This design was run with a modified .lib file in place of the original IHP SG13G2 PDK's. Gate delays, capacitances and power were changed (see the excerpt below), so these are not the results of the original IHP SG13G2. The PDK's .lef, .gds and wire RC files are unchanged.

==> src/rtl/pht_updater.sv <==
// pht_updater: FIFO-buffered read-modify-write of PHT saturating counters.
// Optional PHT_SKIP_SAT_EN: suppress table writes whose counter value would not change.
module pht_updater #(
    parameter int ADDR_W     = 10,
    parameter int DATA_W     = 2,
    parameter int FIFO_DEPTH = 4
) (
    input  logic              clk,
    input  logic              reset,
    input  logic              res_valid,
    output logic              res_ready,
    input  logic [ADDR_W-1:0] res_idx,
    input  logic              res_taken,
    output logic [ADDR_W-1:0] pht_addr,
    input  logic [DATA_W-1:0] pht_rd_data,
    output logic              pht_wr_en,
    output logic [DATA_W-1:0] pht_wr_data,
    output logic              busy,
    output logic [15:0]       upd_cnt
);
    localparam int PW = $clog2(FIFO_DEPTH);
    typedef enum logic [1:0] {IDLE, RD, WR} state_t;
    state_t state, state_nx;
    logic [ADDR_W:0] fifo [FIFO_DEPTH];
    logic [PW-1:0] wp, rp;
    logic [PW:0] cnt;
    logic push, pop, taken;
    logic [ADDR_W-1:0] idx;
    logic [DATA_W-1:0] old, nv;

    assign res_ready = !reset && cnt != (PW+1)'(FIFO_DEPTH);
    assign push = res_valid && res_ready;
    assign pop = state == IDLE && cnt != '0;
    assign busy = cnt != '0 || state != IDLE;
    assign pht_addr = idx;
    assign pht_wr_data = pht_wr_en ? nv : '0;
`ifdef PHT_SKIP_SAT_EN
    assign pht_wr_en = !reset && state == WR && nv != old;
`else
    assign pht_wr_en = !reset && state == WR;
`endif

    always_comb begin
        nv = taken ? (&old ? old : old + 1'b1) : (|old ? old - 1'b1 : old);
        state_nx = state == IDLE ? (pop ? RD : IDLE) : state == RD ? WR : IDLE;
    end

    always_ff @(posedge clk) begin
        if (reset) begin
            state   <= IDLE;
            wp      <= '0;
            rp      <= '0;
            cnt     <= '0;
            idx     <= '0;
            taken   <= 1'b0;
            old     <= '0;
            upd_cnt <= '0;
        end else begin
            state <= state_nx;
            if (push) begin
                fifo[wp] <= {res_idx, res_taken};
                wp <= wp + 1'b1;
            end
            if (pop) begin
                {idx, taken} <= fifo[rp];
                rp <= rp + 1'b1;
            end
            cnt <= cnt + (PW+1)'(push) - (PW+1)'(pop);
            if (state == RD) old <= pht_rd_data;
            if (pht_wr_en) upd_cnt <= upd_cnt + 1'b1;
        end
    end
endmodule

==> config.mk <==
export PLATFORM = ihp-sg13g2
export DESIGN_NAME = pht_updater
export DESIGN_NICKNAME = d
export VERILOG_FILES = /design/src/rtl/pht_updater.sv
export SDC_FILE = /design/constraint.sdc
export NUM_CORES = 1
export LEC_CHECK = 0
export BUFFER_PORTS_ARGS = -buffer_cell sg13g2_buf_4
export CORE_AREA = 17 17 137 140
export DETAILED_ROUTE_END_ITERATION = 10
export DIE_AREA = 0 0 154 157
export GPL_TIMING_DRIVEN = 0
export LIB_FILES = /design/modified/sg13g2_stdcell_typ_1p20V_25C.lib
export PLACE_DENSITY = 0.73
export SETUP_SLACK_MARGIN = 0.1
export SLEW_MARGIN = 20
export SYNTH_ARGS = -nofsm -noshare
export SYNTH_HDL_FRONTEND = slang
export SYNTH_SLANG_ARGS = --single-unit
==> constraint.sdc <==
create_clock -name clk -period 3.5 [get_ports clk]
set_input_delay 0.175 -clock clk [delete_from_list [all_inputs] [get_ports clk]]
set_output_delay 0.175 -clock clk [all_outputs]
set_load 0.05 [all_outputs]
==> ihp-sg13g2_excerpts/config.mk <==
# Some lines of ihp-sg13g2/config.mk
# A value set with ?= is a default, which the design's own settings replace.
export DONT_USE_CELLS += \
sg13g2_lgcp_1 \
sg13g2_sighold \
sg13g2_slgcp_1 \
sg13g2_dfrbp_2
export IO_PLACER_V ?= Metal2
export IO_PLACER_H ?= Metal3
export CORE_MARGIN ?= 17.5
export PLACE_DENSITY ?= 0.65
export MIN_ROUTING_LAYER    ?= Metal2
export MAX_ROUTING_LAYER    ?= Metal5
==> ihp-sg13g2_excerpts/tech.lef <==
# Some lines of ihp-sg13g2/lef/sg13g2_tech.lef
LAYER Metal2
  TYPE ROUTING ;
  DIRECTION VERTICAL ;
  PITCH 0.48 ;
  WIDTH 0.20 ;
END Metal2
LAYER Metal3
  TYPE ROUTING ;
  DIRECTION HORIZONTAL ;
  PITCH 0.42 ;
  WIDTH 0.20 ;
END Metal3
LAYER Metal4
  TYPE ROUTING ;
  DIRECTION VERTICAL ;
  PITCH 0.48 ;
  WIDTH 0.20 ;
END Metal4
LAYER Metal5
  TYPE ROUTING ;
  DIRECTION HORIZONTAL ;
  PITCH 0.42 ;
  WIDTH 0.20 ;
END Metal5
# Some lines of ihp-sg13g2/lef/sg13g2_stdcell.lef
SITE CoreSite
  CLASS CORE ;
  SIZE 0.48 BY 3.78 ;
END CoreSite
==> ihp-sg13g2_excerpts/setRC.tcl <==
# Some lines of ihp-sg13g2/setRC.tcl
# kohm/um and pF/um, for estimates until the routed wires are extracted.
set_layer_rc -layer Metal2 -resistance 2.53519E-03 -capacitance 1.69121E-04
set_layer_rc -layer Metal3 -resistance 1.54329E-03 -capacitance 1.82832E-04
set_layer_rc -layer Metal4 -resistance 6.31424E-04 -capacitance 1.66454E-04
set_layer_rc -layer Metal5 -resistance 6.84051E-04 -capacitance 8.57431E-05
set_wire_rc -signal -resistance 2.07259E-03 -capacitance 1.73072E-04
set_wire_rc -clock -resistance 2.48603E-03 -capacitance 1.44812E-04
==> ihp-sg13g2_excerpts/modified/cells.lib <==
/* modified .lib (not the original values) */
/* An excerpt, not the whole library; the values are the modified ones that the flow read. Cells:
   for some kinds of gate, the type with the most instances after synthesis. It also covers part of
   the worst setup path after synthesis. Some of that path's arcs have their delay table, with only
   the index points near the path's slews and loads. The other tables are samples, cut to their
   first index points. Everything else is left out. */
/* /design/modified/sg13g2_stdcell_typ_1p20V_25C.lib (modified) */
library (sg13g2_stdcell_typ_1p20V_25C) {
  delay_model : table_lookup;
  capacitive_load_unit (1,pf);
  leakage_power_unit : "1pW";
  time_unit : "1ns";
  voltage_unit : "1V";
  input_threshold_pct_fall : 50;
  input_threshold_pct_rise : 50;
  nom_voltage : 1.2;
  output_threshold_pct_fall : 50;
  output_threshold_pct_rise : 50;
  slew_lower_threshold_pct_fall : 20;
  slew_lower_threshold_pct_rise : 20;
  slew_upper_threshold_pct_fall : 80;
  slew_upper_threshold_pct_rise : 80;
  power_lut_template (POWER_7x7ds1) {
    variable_1 : input_transition_time;
    variable_2 : total_output_net_capacitance;
  }
  lu_table_template (TIMING_DELAY_7x7ds1) {
    variable_1 : input_net_transition;
    variable_2 : total_output_net_capacitance;
  }
  power_lut_template (passive_POWER_7x1ds1) {
    variable_1 : input_transition_time;
  }
  cell (sg13g2_a21oi_1) {
    area : 9.072;
    cell_leakage_power : 100.74;
    pin (Y) {
      direction : "output";
      function : "!((A1*A2)+B1)";
      timing () {
        related_pin : "A1";
        timing_sense : negative_unate;
        timing_type : combinational;
        cell_rise (TIMING_DELAY_7x7ds1) {
          index_1 ("0.0186, 0.0966, 0.174");
          index_2 ("0.001, 0.0234");
          values ( \
            "0.0469102, 0.178703", \
            "0.0726478, 0.211162", \
            "0.0867366, 0.238452" \
          );
        }
      }
    }
    pin (A1) {
      direction : "input";
      capacitance : 0.0030742;
    }
    pin (A2) {
      direction : "input";
      capacitance : 0.00311048;
    }
    pin (B1) {
      direction : "input";
      capacitance : 0.00293586;
    }
  }
  cell (sg13g2_and2_1) {
    area : 9.072;
    cell_leakage_power : 122.473;
    pin (X) {
      direction : "output";
      function : "(A*B)";
      timing () {
        related_pin : "A";
        timing_sense : positive_unate;
        timing_type : combinational;
        cell_rise (TIMING_DELAY_7x7ds1) {
          index_1 ("0.0186, 0.0966");
          index_2 ("0.001, 0.0234");
          values ( \
            "0.0676235, 0.137784", \
            "0.100457, 0.17161" \
          );
        }
      }
    }
    pin (A) {
      direction : "input";
      capacitance : 0.00289852;
    }
    pin (B) {
      direction : "input";
      capacitance : 0.00289118;
    }
  }
  cell (sg13g2_buf_1) {
    area : 7.2576;
    cell_leakage_power : 72.8092;
    pin (X) {
      direction : "output";
      function : "A";
      timing () {
        related_pin : "A";
        timing_sense : positive_unate;
        timing_type : combinational;
        cell_rise (TIMING_DELAY_7x7ds1) {
          index_1 ("0.0186, 0.0966, 0.174");
          index_2 ("0.001, 0.0234, 0.039");
          values ( \
            "0.0506949, 0.117621, 0.162069", \
            "0.0846338, 0.152213, 0.196733", \
            "0.105864, 0.174195, 0.21863" \
          );
        }
      }
    }
    pin (A) {
      direction : "input";
      capacitance : 0.00255763;
    }
  }
  cell (sg13g2_dfrbpq_1) {
    area : 48.9888;
    cell_leakage_power : 311.415;
    pin (Q) {
      direction : "output";
      function : "IQ";
      timing () {
        related_pin : "CLK";
        timing_sense : non_unate;
        timing_type : rising_edge;
        cell_fall (TIMING_DELAY_7x7ds1) {
          index_1 ("0.0186, 0.0966");
          index_2 ("0.001, 0.0234");
          values ( \
            "0.228342, 0.309495", \
            "0.284003, 0.365342" \
          );
        }
      }
    }
    pin (CLK) {
      direction : "input";
      capacitance : 0.00357289;
      internal_power () {
        rise_power (passive_POWER_7x1ds1) {
          index_1 ("0.0186, 0.0966, 0.174");
          values ( \
            "0.0104945, 0.0101275, 0.0101526" \
          );
        }
      }
    }
    pin (D) {
      direction : "input";
      capacitance : 0.00183131;
    }
    pin (RESET_B) {
      direction : "input";
      capacitance : 0.00656179;
    }
    ff (IQ,IQN) {
      clear : "RESET_B'";
      clocked_on : "CLK";
      next_state : "D";
    }
  }
  cell (sg13g2_inv_1) {
    area : 5.4432;
    cell_leakage_power : 73.7137;
    pin (Y) {
      direction : "output";
      function : "!(A)";
      timing () {
        related_pin : "A";
        timing_sense : negative_unate;
        timing_type : combinational;
        cell_rise (TIMING_DELAY_7x7ds1) {
          index_1 ("0.0186, 0.0966");
          index_2 ("0.001, 0.0234, 0.039");
          values ( \
            "0.0170687, 0.0704644, 0.106354", \
            "0.0330617, 0.105725, 0.143044" \
          );
        }
      }
    }
    pin (A) {
      direction : "input";
      capacitance : 0.0025807;
    }
  }
  cell (sg13g2_mux2_1) {
    area : 18.144;
    cell_leakage_power : 224.168;
    pin (X) {
      direction : "output";
      function : "(!S*A0)+(S*A1)";
      timing () {
        related_pin : "A0";
        timing_sense : positive_unate;
        timing_type : combinational;
        cell_rise (TIMING_DELAY_7x7ds1) {
          index_1 ("0.0186, 0.0966");
          index_2 ("0.001, 0.0234, 0.039");
          values ( \
            "0.0878716, 0.166418, 0.21579", \
            "0.127371, 0.206288, 0.255768" \
          );
        }
      }
      internal_power () {
        related_pin : "S";
        rise_power (POWER_7x7ds1) {
          index_1 ("0.0186, 0.0966");
          index_2 ("0.001, 0.0234");
          values ( \
            "0.00535529, 0.00557985", \
            "0.0053014, 0.00551457" \
          );
        }
      }
    }
    pin (A0) {
      direction : "input";
      capacitance : 0.00269713;
    }
    pin (A1) {
      direction : "input";
      capacitance : 0.00279807;
    }
    pin (S) {
      direction : "input";
      capacitance : 0.0048988;
    }
  }
  cell (sg13g2_nand2_1) {
    area : 7.2576;
    cell_leakage_power : 82.0581;
    pin (Y) {
      direction : "output";
      function : "!(A*B)";
      internal_power () {
        related_pin : "B";
        rise_power (POWER_7x7ds1) {
          index_1 ("0.0186, 0.0966, 0.174");
          index_2 ("0.001, 0.0234, 0.039");
          values ( \
            "0.00126598, 0.00136173, 0.00134571", \
            "0.00116697, 0.00127338, 0.00127676", \
            "0.00124248, 0.00123336, 0.00125745" \
          );
        }
      }
    }
    pin (A) {
      direction : "input";
      capacitance : 0.00300137;
    }
    pin (B) {
      direction : "input";
      capacitance : 0.00309724;
    }
  }
  cell (sg13g2_nand2b_2) {
    area : 14.5152;
    pin (Y) {
      direction : "output";
      function : "!(!A_N*B)";
      timing () {
        related_pin : "A_N";
        timing_sense : positive_unate;
        timing_type : combinational;
        cell_fall (TIMING_DELAY_7x7ds1) {
          index_1 ("0.0186, 0.0966, 0.174");
          index_2 ("0.001, 0.0468");
          values ( \
            "0.0715816, 0.159998", \
            "0.104029, 0.192636", \
            "0.126258, 0.215956" \
          );
        }
      }
    }
    pin (A_N) {
      direction : "input";
      capacitance : 0.00228767;
    }
    pin (B) {
      direction : "input";
      capacitance : 0.00584029;
    }
  }
  cell (sg13g2_nor2_1) {
    area : 7.2576;
    cell_leakage_power : 75.4604;
    pin (Y) {
      direction : "output";
      function : "!(A+B)";
      timing () {
        related_pin : "B";
        timing_sense : negative_unate;
        timing_type : combinational;
        cell_rise (TIMING_DELAY_7x7ds1) {
          index_1 ("0.0966, 0.174, 0.3294");
          index_2 ("0.039, 0.0648, 0.108");
          values ( \
            "0.416601, 0.627864, 0.98098", \
            "0.465659, 0.676822, 1.02985", \
            "0.562042, 0.779921, 1.13379" \
          );
        }
      }
    }
    pin (A) {
      direction : "input";
      capacitance : 0.00380085;
    }
    pin (B) {
      direction : "input";
      capacitance : 0.00364882;
    }
  }
  cell (sg13g2_nor2b_1) {
    area : 9.072;
    pin (Y) {
      direction : "output";
      function : "!(A+!B_N)";
      timing () {
        related_pin : "B_N";
        timing_sense : positive_unate;
        timing_type : combinational;
        cell_rise (TIMING_DELAY_7x7ds1) {
          index_1 ("0.3294, 0.6408, 1.263");
          index_2 ("0.0234, 0.039, 0.0648, 0.108");
          values ( \
            "0.412074, 0.540226, 0.751321, 1.10417", \
            "0.47617, 0.603801, 0.815218, 1.16835", \
            "0.567172, 0.694638, 0.906028, 1.26" \
          );
        }
      }
    }
    pin (A) {
      direction : "input";
      capacitance : 0.00365435;
    }
    pin (B_N) {
      direction : "input";
      capacitance : 0.00283241;
    }
  }
  cell (sg13g2_o21ai_1) {
    area : 9.072;
    cell_leakage_power : 110.177;
    pin (Y) {
      direction : "output";
      function : "!((A1+A2)*B1)";
      timing () {
        related_pin : "A1";
        timing_sense : negative_unate;
        timing_type : combinational;
        cell_rise (TIMING_DELAY_7x7ds1) {
          index_1 ("0.0186, 0.0966, 0.174");
          index_2 ("0.001, 0.0234");
          values ( \
            "0.090236, 0.301896", \
            "0.12872, 0.345643", \
            "0.153743, 0.383083" \
          );
        }
      }
    }
    pin (A1) {
      direction : "input";
      capacitance : 0.00333783;
    }
    pin (A2) {
      direction : "input";
      capacitance : 0.00330719;
    }
    pin (B1) {
      direction : "input";
      capacitance : 0.00317753;
    }
  }
  cell (sg13g2_or3_1) {
    area : 12.7008;
    cell_leakage_power : 70.7153;
    pin (X) {
      direction : "output";
      function : "(A+B+C)";
      timing () {
        related_pin : "A";
        timing_sense : positive_unate;
        timing_type : combinational;
        cell_rise (TIMING_DELAY_7x7ds1) {
          index_1 ("0.0186, 0.0966");
          index_2 ("0.001, 0.0234");
          values ( \
            "0.0645564, 0.132197", \
            "0.105442, 0.173477" \
          );
        }
      }
    }
    pin (A) {
      direction : "input";
      capacitance : 0.00256829;
    }
    pin (B) {
      direction : "input";
      capacitance : 0.00250235;
    }
    pin (C) {
      direction : "input";
      capacitance : 0.00237905;
    }
  }
  cell (sg13g2_tiehi) {
    area : 7.2576;
    cell_leakage_power : 37.1623;
    pin (L_HI) {
      direction : "output";
      function : "1";
    }
  }
  cell (sg13g2_xnor2_1) {
    area : 14.5152;
    cell_leakage_power : 146.075;
    pin (Y) {
      direction : "output";
      function : "!(A^B)";
      timing () {
        related_pin : "A";
        timing_sense : non_unate;
        timing_type : combinational;
        cell_rise (TIMING_DELAY_7x7ds1) {
          index_1 ("0.0186, 0.0966");
          index_2 ("0.001, 0.0234, 0.039");
          values ( \
            "0.0598357, 0.205057, 0.303982", \
            "0.0901316, 0.240441, 0.339767" \
          );
        }
      }
    }
    pin (A) {
      direction : "input";
      capacitance : 0.00612775;
    }
    pin (B) {
      direction : "input";
      capacitance : 0.00554626;
    }
  }
}
The following results are with the modified .lib, not the original.
Yosys cells after proc, flatten, opt, wreduce, memory -nomap -nowiden
Memories as Yosys holds them, arrays and structs flattened. A register that Yosys moved wholly into a read port is not among the register bits.
Index checks and enable logic that the tools add are counted.
{"block": "totals", "regBits": 27, "output_inout_bits": 31, "ram_bits": 44, "latch_bits": 0, "memories": 1, "mem_bits_ro": 0, "inputBits": 16, "word_cells": 38}
{"name": "fifo", "words": 4, "width": 11, "read_ports": 1, "rd_ports_with_merged_regs": 1, "write_ports": 1, "line": "24", "source": "logic [ADDR_W:0] fifo [FIFO_DEPTH];"}
{"block": "classes", "shifts": 0, "order_cmp": 0, "n_reduce_logical": 11, "bitwise_logic": 0, "div": 0, "muxes": 10, "mul": 0, "n_eq_ne": 3, "addsub": 7}
{"op": "16-bit by 1-bit adder with 16-bit output (second input constant)", "n": 1}
{"op": "2-bit two-way mux", "n": 6}
{"op": "2-bit by 1-bit adder with 2-bit output (second input constant)", "n": 3}
{"op": "1-bit logical AND", "n": 4}
{"op": "1-bit two-way mux", "n": 4}
{"op": "3-bit by 1-bit adder with 3-bit output", "n": 1}
{"op": "3-bit inequality test (second input constant)", "n": 1}
{"op": "3-bit nonzero test", "n": 1}
{"op": "3-bit by 1-bit subtractor with 3-bit output", "n": 1}
{"op": "2-bit by 1-bit == test with 1-bit output (second input constant)", "n": 1}
{"op": "2-bit == test (second input constant)", "n": 1}
{"op": "2-bit zero test", "n": 1}
{"op": "2-bit AND reduction", "n": 1}
{"op": "2-bit nonzero test", "n": 1}
{"op": "2-bit OR reduction", "n": 1}
{"op": "2-bit by 1-bit subtractor with 2-bit output (second input constant)", "n": 1}
{"op": "1-bit zero test", "n": 1}
{"op": "1-bit logical OR", "n": 1}

Longest topological paths before layout
{"block": "depth", "word_depth": 6, "mapped_depth": 6, "depth_no_buf": 4}

Worst setup path before layout
Ideal clock, no wire load.
{"block": "synth_path", "kind": "register to output", "start": "register state[0]", "end": "output port pht_wr_data[0]", "slack_ps": 1643, "n_path_buf": 0, "t_arrival_ps": 1682, "required_time_ps": 3325, "path_stages_with_launch": 4, "cell_sequence": "dfrbpq_1 > nand2b_2 > nor2_1 > nor2b_1"}
{"block": "synth_via", "elab_chain_cells": 3}
{"element": "start, declared", "line": "23", "source": "state_t state, state_nx;"}
{"element": "start signal, assigned", "line": "59", "source": "state <= state_nx;"}
{"element": "2-bit == test", "line": "40", "source": "assign pht_wr_en = !reset && state == WR;"}
{"element": "1-bit logical AND", "line": "40"}
{"element": "named net pht_wr_en", "line": "16", "source": "output logic pht_wr_en,"}
{"element": "2-bit two-way mux", "line": "36", "source": "assign pht_wr_data = pht_wr_en ? nv : '0;"}
{"element": "end, declared", "line": "17", "source": "output logic [DATA_W-1:0] pht_wr_data,"}
The timed path passes the listed nets, and every way through them passes these cells.

Worst setup path in the final report
{"block": "layout_path", "start": "register cnt[0]", "end": "memory fifo[0][9] (netlist bit)"}
{"block": "layout_via", "elab_chain_cells": 6}
{"element": "start, declared", "line": "26", "source": "logic [PW:0] cnt;"}
{"element": "start signal, assigned", "line": "68", "source": "cnt <= cnt + (PW+1)'(push) - (PW+1)'(pop);"}
{"element": "3-bit inequality test", "line": "31", "source": "assign res_ready = !reset && cnt != (PW+1)'(FIFO_DEPTH);"}
{"element": "1-bit logical AND", "line": "31"}
{"element": "1-bit logical AND", "line": "32", "source": "assign push = res_valid && res_ready;"}
{"element": "1-bit two-way mux", "line": "60", "source": "if (push) begin"}
{"element": "1-bit two-way mux", "line": "49", "source": "if (reset) begin"}
{"element": "1-bit two-way mux (not written as such)", "line": "61", "source": "fifo[wp] <= {res_idx, res_taken};"}
{"element": "end, declared", "line": "24"}
No other way between the ends.

Use of the excerpt's cells after synthesis
{"lib_cell": "dfrbpq_1", "n": 82, "total_area_um2": 4017.1}
{"lib_cell": "mux2_1", "n": 49, "total_area_um2": 889.1}
{"lib_cell": "nand2_1", "n": 32, "total_area_um2": 232.2}
{"lib_cell": "nor2_1", "n": 23, "total_area_um2": 166.9}
{"lib_cell": "a21oi_1", "n": 22, "total_area_um2": 199.6}
{"lib_cell": "nor2b_1", "n": 11, "total_area_um2": 99.8}
{"lib_cell": "xnor2_1", "n": 9, "total_area_um2": 130.6}
{"lib_cell": "buf_1", "n": 9, "total_area_um2": 65.3}
{"lib_cell": "o21ai_1", "n": 8, "total_area_um2": 72.6}
{"lib_cell": "or3_1", "n": 5, "total_area_um2": 63.5}
{"lib_cell": "inv_1", "n": 5, "total_area_um2": 27.2}
{"lib_cell": "and2_1", "n": 4, "total_area_um2": 36.3}
{"lib_cell": "nand2b_2", "n": 1, "total_area_um2": 14.5}
{"lib_cell": "tiehi", "n": 1, "total_area_um2": 7.3}
{"lib_cell": "types not in the excerpt (18)", "n": 59, "total_area_um2": 999.7}
{"lib_cell": "total", "n": 320, "total_area_um2": 7021.7}

Worst setup path after synthesis, arc by arc
Ideal clock, no wire load.
{"block": "synth_path_start", "kind": "register to output", "launch_clock_arrival_ns": 0.0000}
{"lib_cell": "dfrbpq_1", "pins": "CLK to Q", "edge_in_out": "rise to fall", "input_slew_ns": 0.0000, "fanout": 5, "output_load_pF": 0.0144, "cell_delay_ns": 0.2636, "t_out_ns": 0.2636}
{"lib_cell": "nand2b_2", "pins": "A_N to Y", "edge_in_out": "fall to fall", "input_slew_ns": 0.0783, "fanout": 8, "output_load_pF": 0.0345, "cell_delay_ns": 0.1611, "t_out_ns": 0.4246}
{"lib_cell": "nor2_1", "pins": "B to Y", "edge_in_out": "fall to rise", "input_slew_ns": 0.1070, "fanout": 3, "output_load_pF": 0.0557, "cell_delay_ns": 0.5602, "t_out_ns": 0.9849}
{"lib_cell": "nor2b_1", "pins": "B_N to Y", "edge_in_out": "rise to rise", "input_slew_ns": 0.6640, "fanout": 1, "output_load_pF": 0.0500, "cell_delay_ns": 0.6973, "t_out_ns": 1.6822}
{"block": "synth_capture", "t_arrival_ns": 1.6822, "required_time_ns": 3.3250, "slack_ns": 1.6428}

The following results are with the modified .lib, not the original.
==> results.json <==
{
  "status": "finished with violations",
  "failed_checks": "fanout limit",
  "worstMarginPinSlew_ns": 0.4248,
  "ys_seq_area_share_pct": 57.21,
  "reg2regPathDepth": 7,
  "wire_per_inst_um": 24.58,
  "synth.avg_cell_area_sq_um": 21.94,
  "wl_metal4_um": 226,
  "slew_headroom_pct": 83.06,
  "core_sq_mm": 0.01446,
  "grt_max_degree": 17,
  "ctsHoldBuffers": 1,
  "overflow": 0,
  "rows": 32,
  "critical_path_class": "register to register",
  "finalWorstSetupSlack_ns": 1.638,
  "ys_warn_count": 1,
  "period_share_pct": 53.20,
  "synth_comb_area_leader": "multiplexers",
  "tns_ns": 0,
  "ioPinCount": 47,
  "cts_buffers": 17,
  "antenna_found_initial": 0,
  "cp_max_fo": 8,
  "cts_tree": "built",
  "postRouteAntennaNets": 0,
  "synth_compound_area_share_pct": 4.470,
  "ys_seq_elements": 82,
  "yosys.area_share.simple_pct": 15.14,
  "synthCells": 320,
  "final_nets": 500,
  "hold_path.class": "input port to register",
  "cts_sinks": 82,
  "arrival_ns": 2.04,
  "grt_first_pass_wirelength_um": 19710,
  "postCtsSetupBuffers": 0,
  "wl_metal3_um": 5235,
  "cp-start-kind": "register",
  "fmax_mhz": 537.0,
  "synth_mux_area_share_pct": 18.63,
  "slew_violations": 0,
  "synthXorXnorAreaFrac_pct": 2.274,
  "worstSkewPairLatency_ns": 0.36,
  "dr_total_vias": 2713,
  "setup_viol": 0,
  "gr-usage-all-layers_pct": 7.342,
  "dieArea_sq_mm": 0.02418,
  "cp_num_buf_inv": 3,
  "finalHoldViolCount": 0,
  "syn2layout_area_growth_pct": 28.48,
  "ir_drop_v": 0.002663,
  "cts.reportedPaths.clkPinSlew_ns": 0.04,
  "power_mw": 2.290,
  "gp_congestion": 0.4542,
  "cap_violations": 0,
  "required_ns": 3.68,
  "cp_cell_sequence": "buf_1 -> nor2_2 -> and2_1 -> nor4_2 -> buf_2 -> buf_1 -> mux2_1",
  "clock_path_buffers": 2,
  "die-width_um": 154,
  "dp_worst_setup_slack_ns": 1.655,
  "viasPerCell": 5.470,
  "p_per_area_mw_per_mm2": 253.8,
  "crit_path_end_kind": "register",
  "dr.first_iter.drc_count": 112,
  "path_depth": 7,
  "die_h_um": 157,
  "cp_top_family": "buffers and inverters",
  "final.setup_skew_ns": 0.002372,
  "io_buffers": 46,
  "drc": 0,
  "dp_hpwl_um": 9451,
  "rsz0062_at_grt": "no",
  "grt_pass1_vias": 2903,
  "routed_wl_um": 12190,
  "wl_metal2_um": 6729,
  "slowest_stage": "dfrbpq_1",
  "synth_area_sq_mm": 0.007022,
  "synthFlopType": "dfrbpq_1",
  "tap_cells": 0,
  "cp_common_cell": "buf_1",
  "p_leak_nw": 260.4,
  "max_stage_delay_ns": 0.27,
  "h-tree-depth": 4,
  "drive_gt1_share_pct": 18.55,
  "antenna_cells": 0,
  "cts_resized": 0,
  "drt_pass1_iterations": 4,
  "drv_fanout": 1,
  "start_util_pct": 48.57,
  "synth.distinct_cells": 32,
  "hold_depth": 2,
  "finalCriticalPeriod_ns": 1.862,
  "clock-root-buffer": "buf_4",
  "layout_common_cells": "82 x dfrbpq_1, 82 x tiehi, 62 x buf_4"
}
-- worst paths after layout --
kind          startpoint     endpoint  slack [ns]
max               cnt[0]   fifo[0][9]        1.64
min reg2reg  pht_addr[2]  pht_addr[2]        0.42
max reg2reg       cnt[0]   fifo[0][9]        1.64
min           res_idx[2]   fifo[2][3]        0.05
-- cells in the mapped netlist (3+ instances only) --
master,n,area (sq um)
and2_1,4,36.29
xnor2_1,9,130.6
o21ai_1,8,72.58
buf_1,9,65.32
nand3_1,9,81.65
nand2b_1,5,45.36
or3_1,5,63.50
inv_1,5,27.22
nand4_1,3,32.66
mux4_1,11,419.1
buf_2,5,45.36
nand2_1,32,232.2
nand3b_1,5,63.50
dfrbpq_1,82,4017
nor4_2,5,108.9
a21oi_1,22,199.6
nor2_1,23,166.9
mux2_1,49,889.1
nor2b_1,11,99.79
-- per-stage QoR --
stage | instances | instance area (sq um) | util, % | hold WS, ns
finish | 496 | 9021 | 62.40 | 0.05149
global route | 496 | 9021 | 62.40 | 0.02229
detailed placement | 463 | 8393 | 58.06 | 0.3756
global placement | 447 | 8277 | 57.25 | 0.3726
floorplan | 401 | 7610 | - | 0.2991
CTS | 495 | 9005 | 62.29 | 0.003181
-- registers in the layout (all words and copies together) (netlist names) --
register	flops
state	2
rp	2
wp	2
fifo	44
taken	1
cnt	3
upd_cnt	16
pht_addr	10
old	2
-- area by class of cell --
class / instances / area (sq um)
repair buffers: 64 / 816.5
fillers: 715 / 5436
clock buffers: 31 / 595.1
plain buffers: 15 / 125.2
inverters: 5 / 27.22
multi-input cells: 217 / 2845
flip-flops and latches: 82 / 4017
tie cells: 82 / 595.1
-- power breakdown --
group	internal (mW)	total [mW]	switching [mW]
Sequential	1.37	1.42	0.0498
Clock	0.328	0.627	0.300
Combinational	0.101	0.247	0.146
-- metal layers --
layer / vias to the layer above / track usage (%) / part of all wire [%]
Metal1: 1466 / - / -
Metal2: 1204 / 19.54 / 55
Metal3: 43 / 10.95 / 43
Metal4: 0 / 0 / 1.9
Metal5: - / 0 / 0
-- kinds of logic (layout without fill, tap and decap cells) --
group,after synthesis,after routing
flops,82,82
simple gates,113,113
other cells,1,82
mux,60,60
xor+xnor,11,11
buf+inv,20,115
compound gates,33,33
Note: power is estimated with default switching activity, not from simulation.
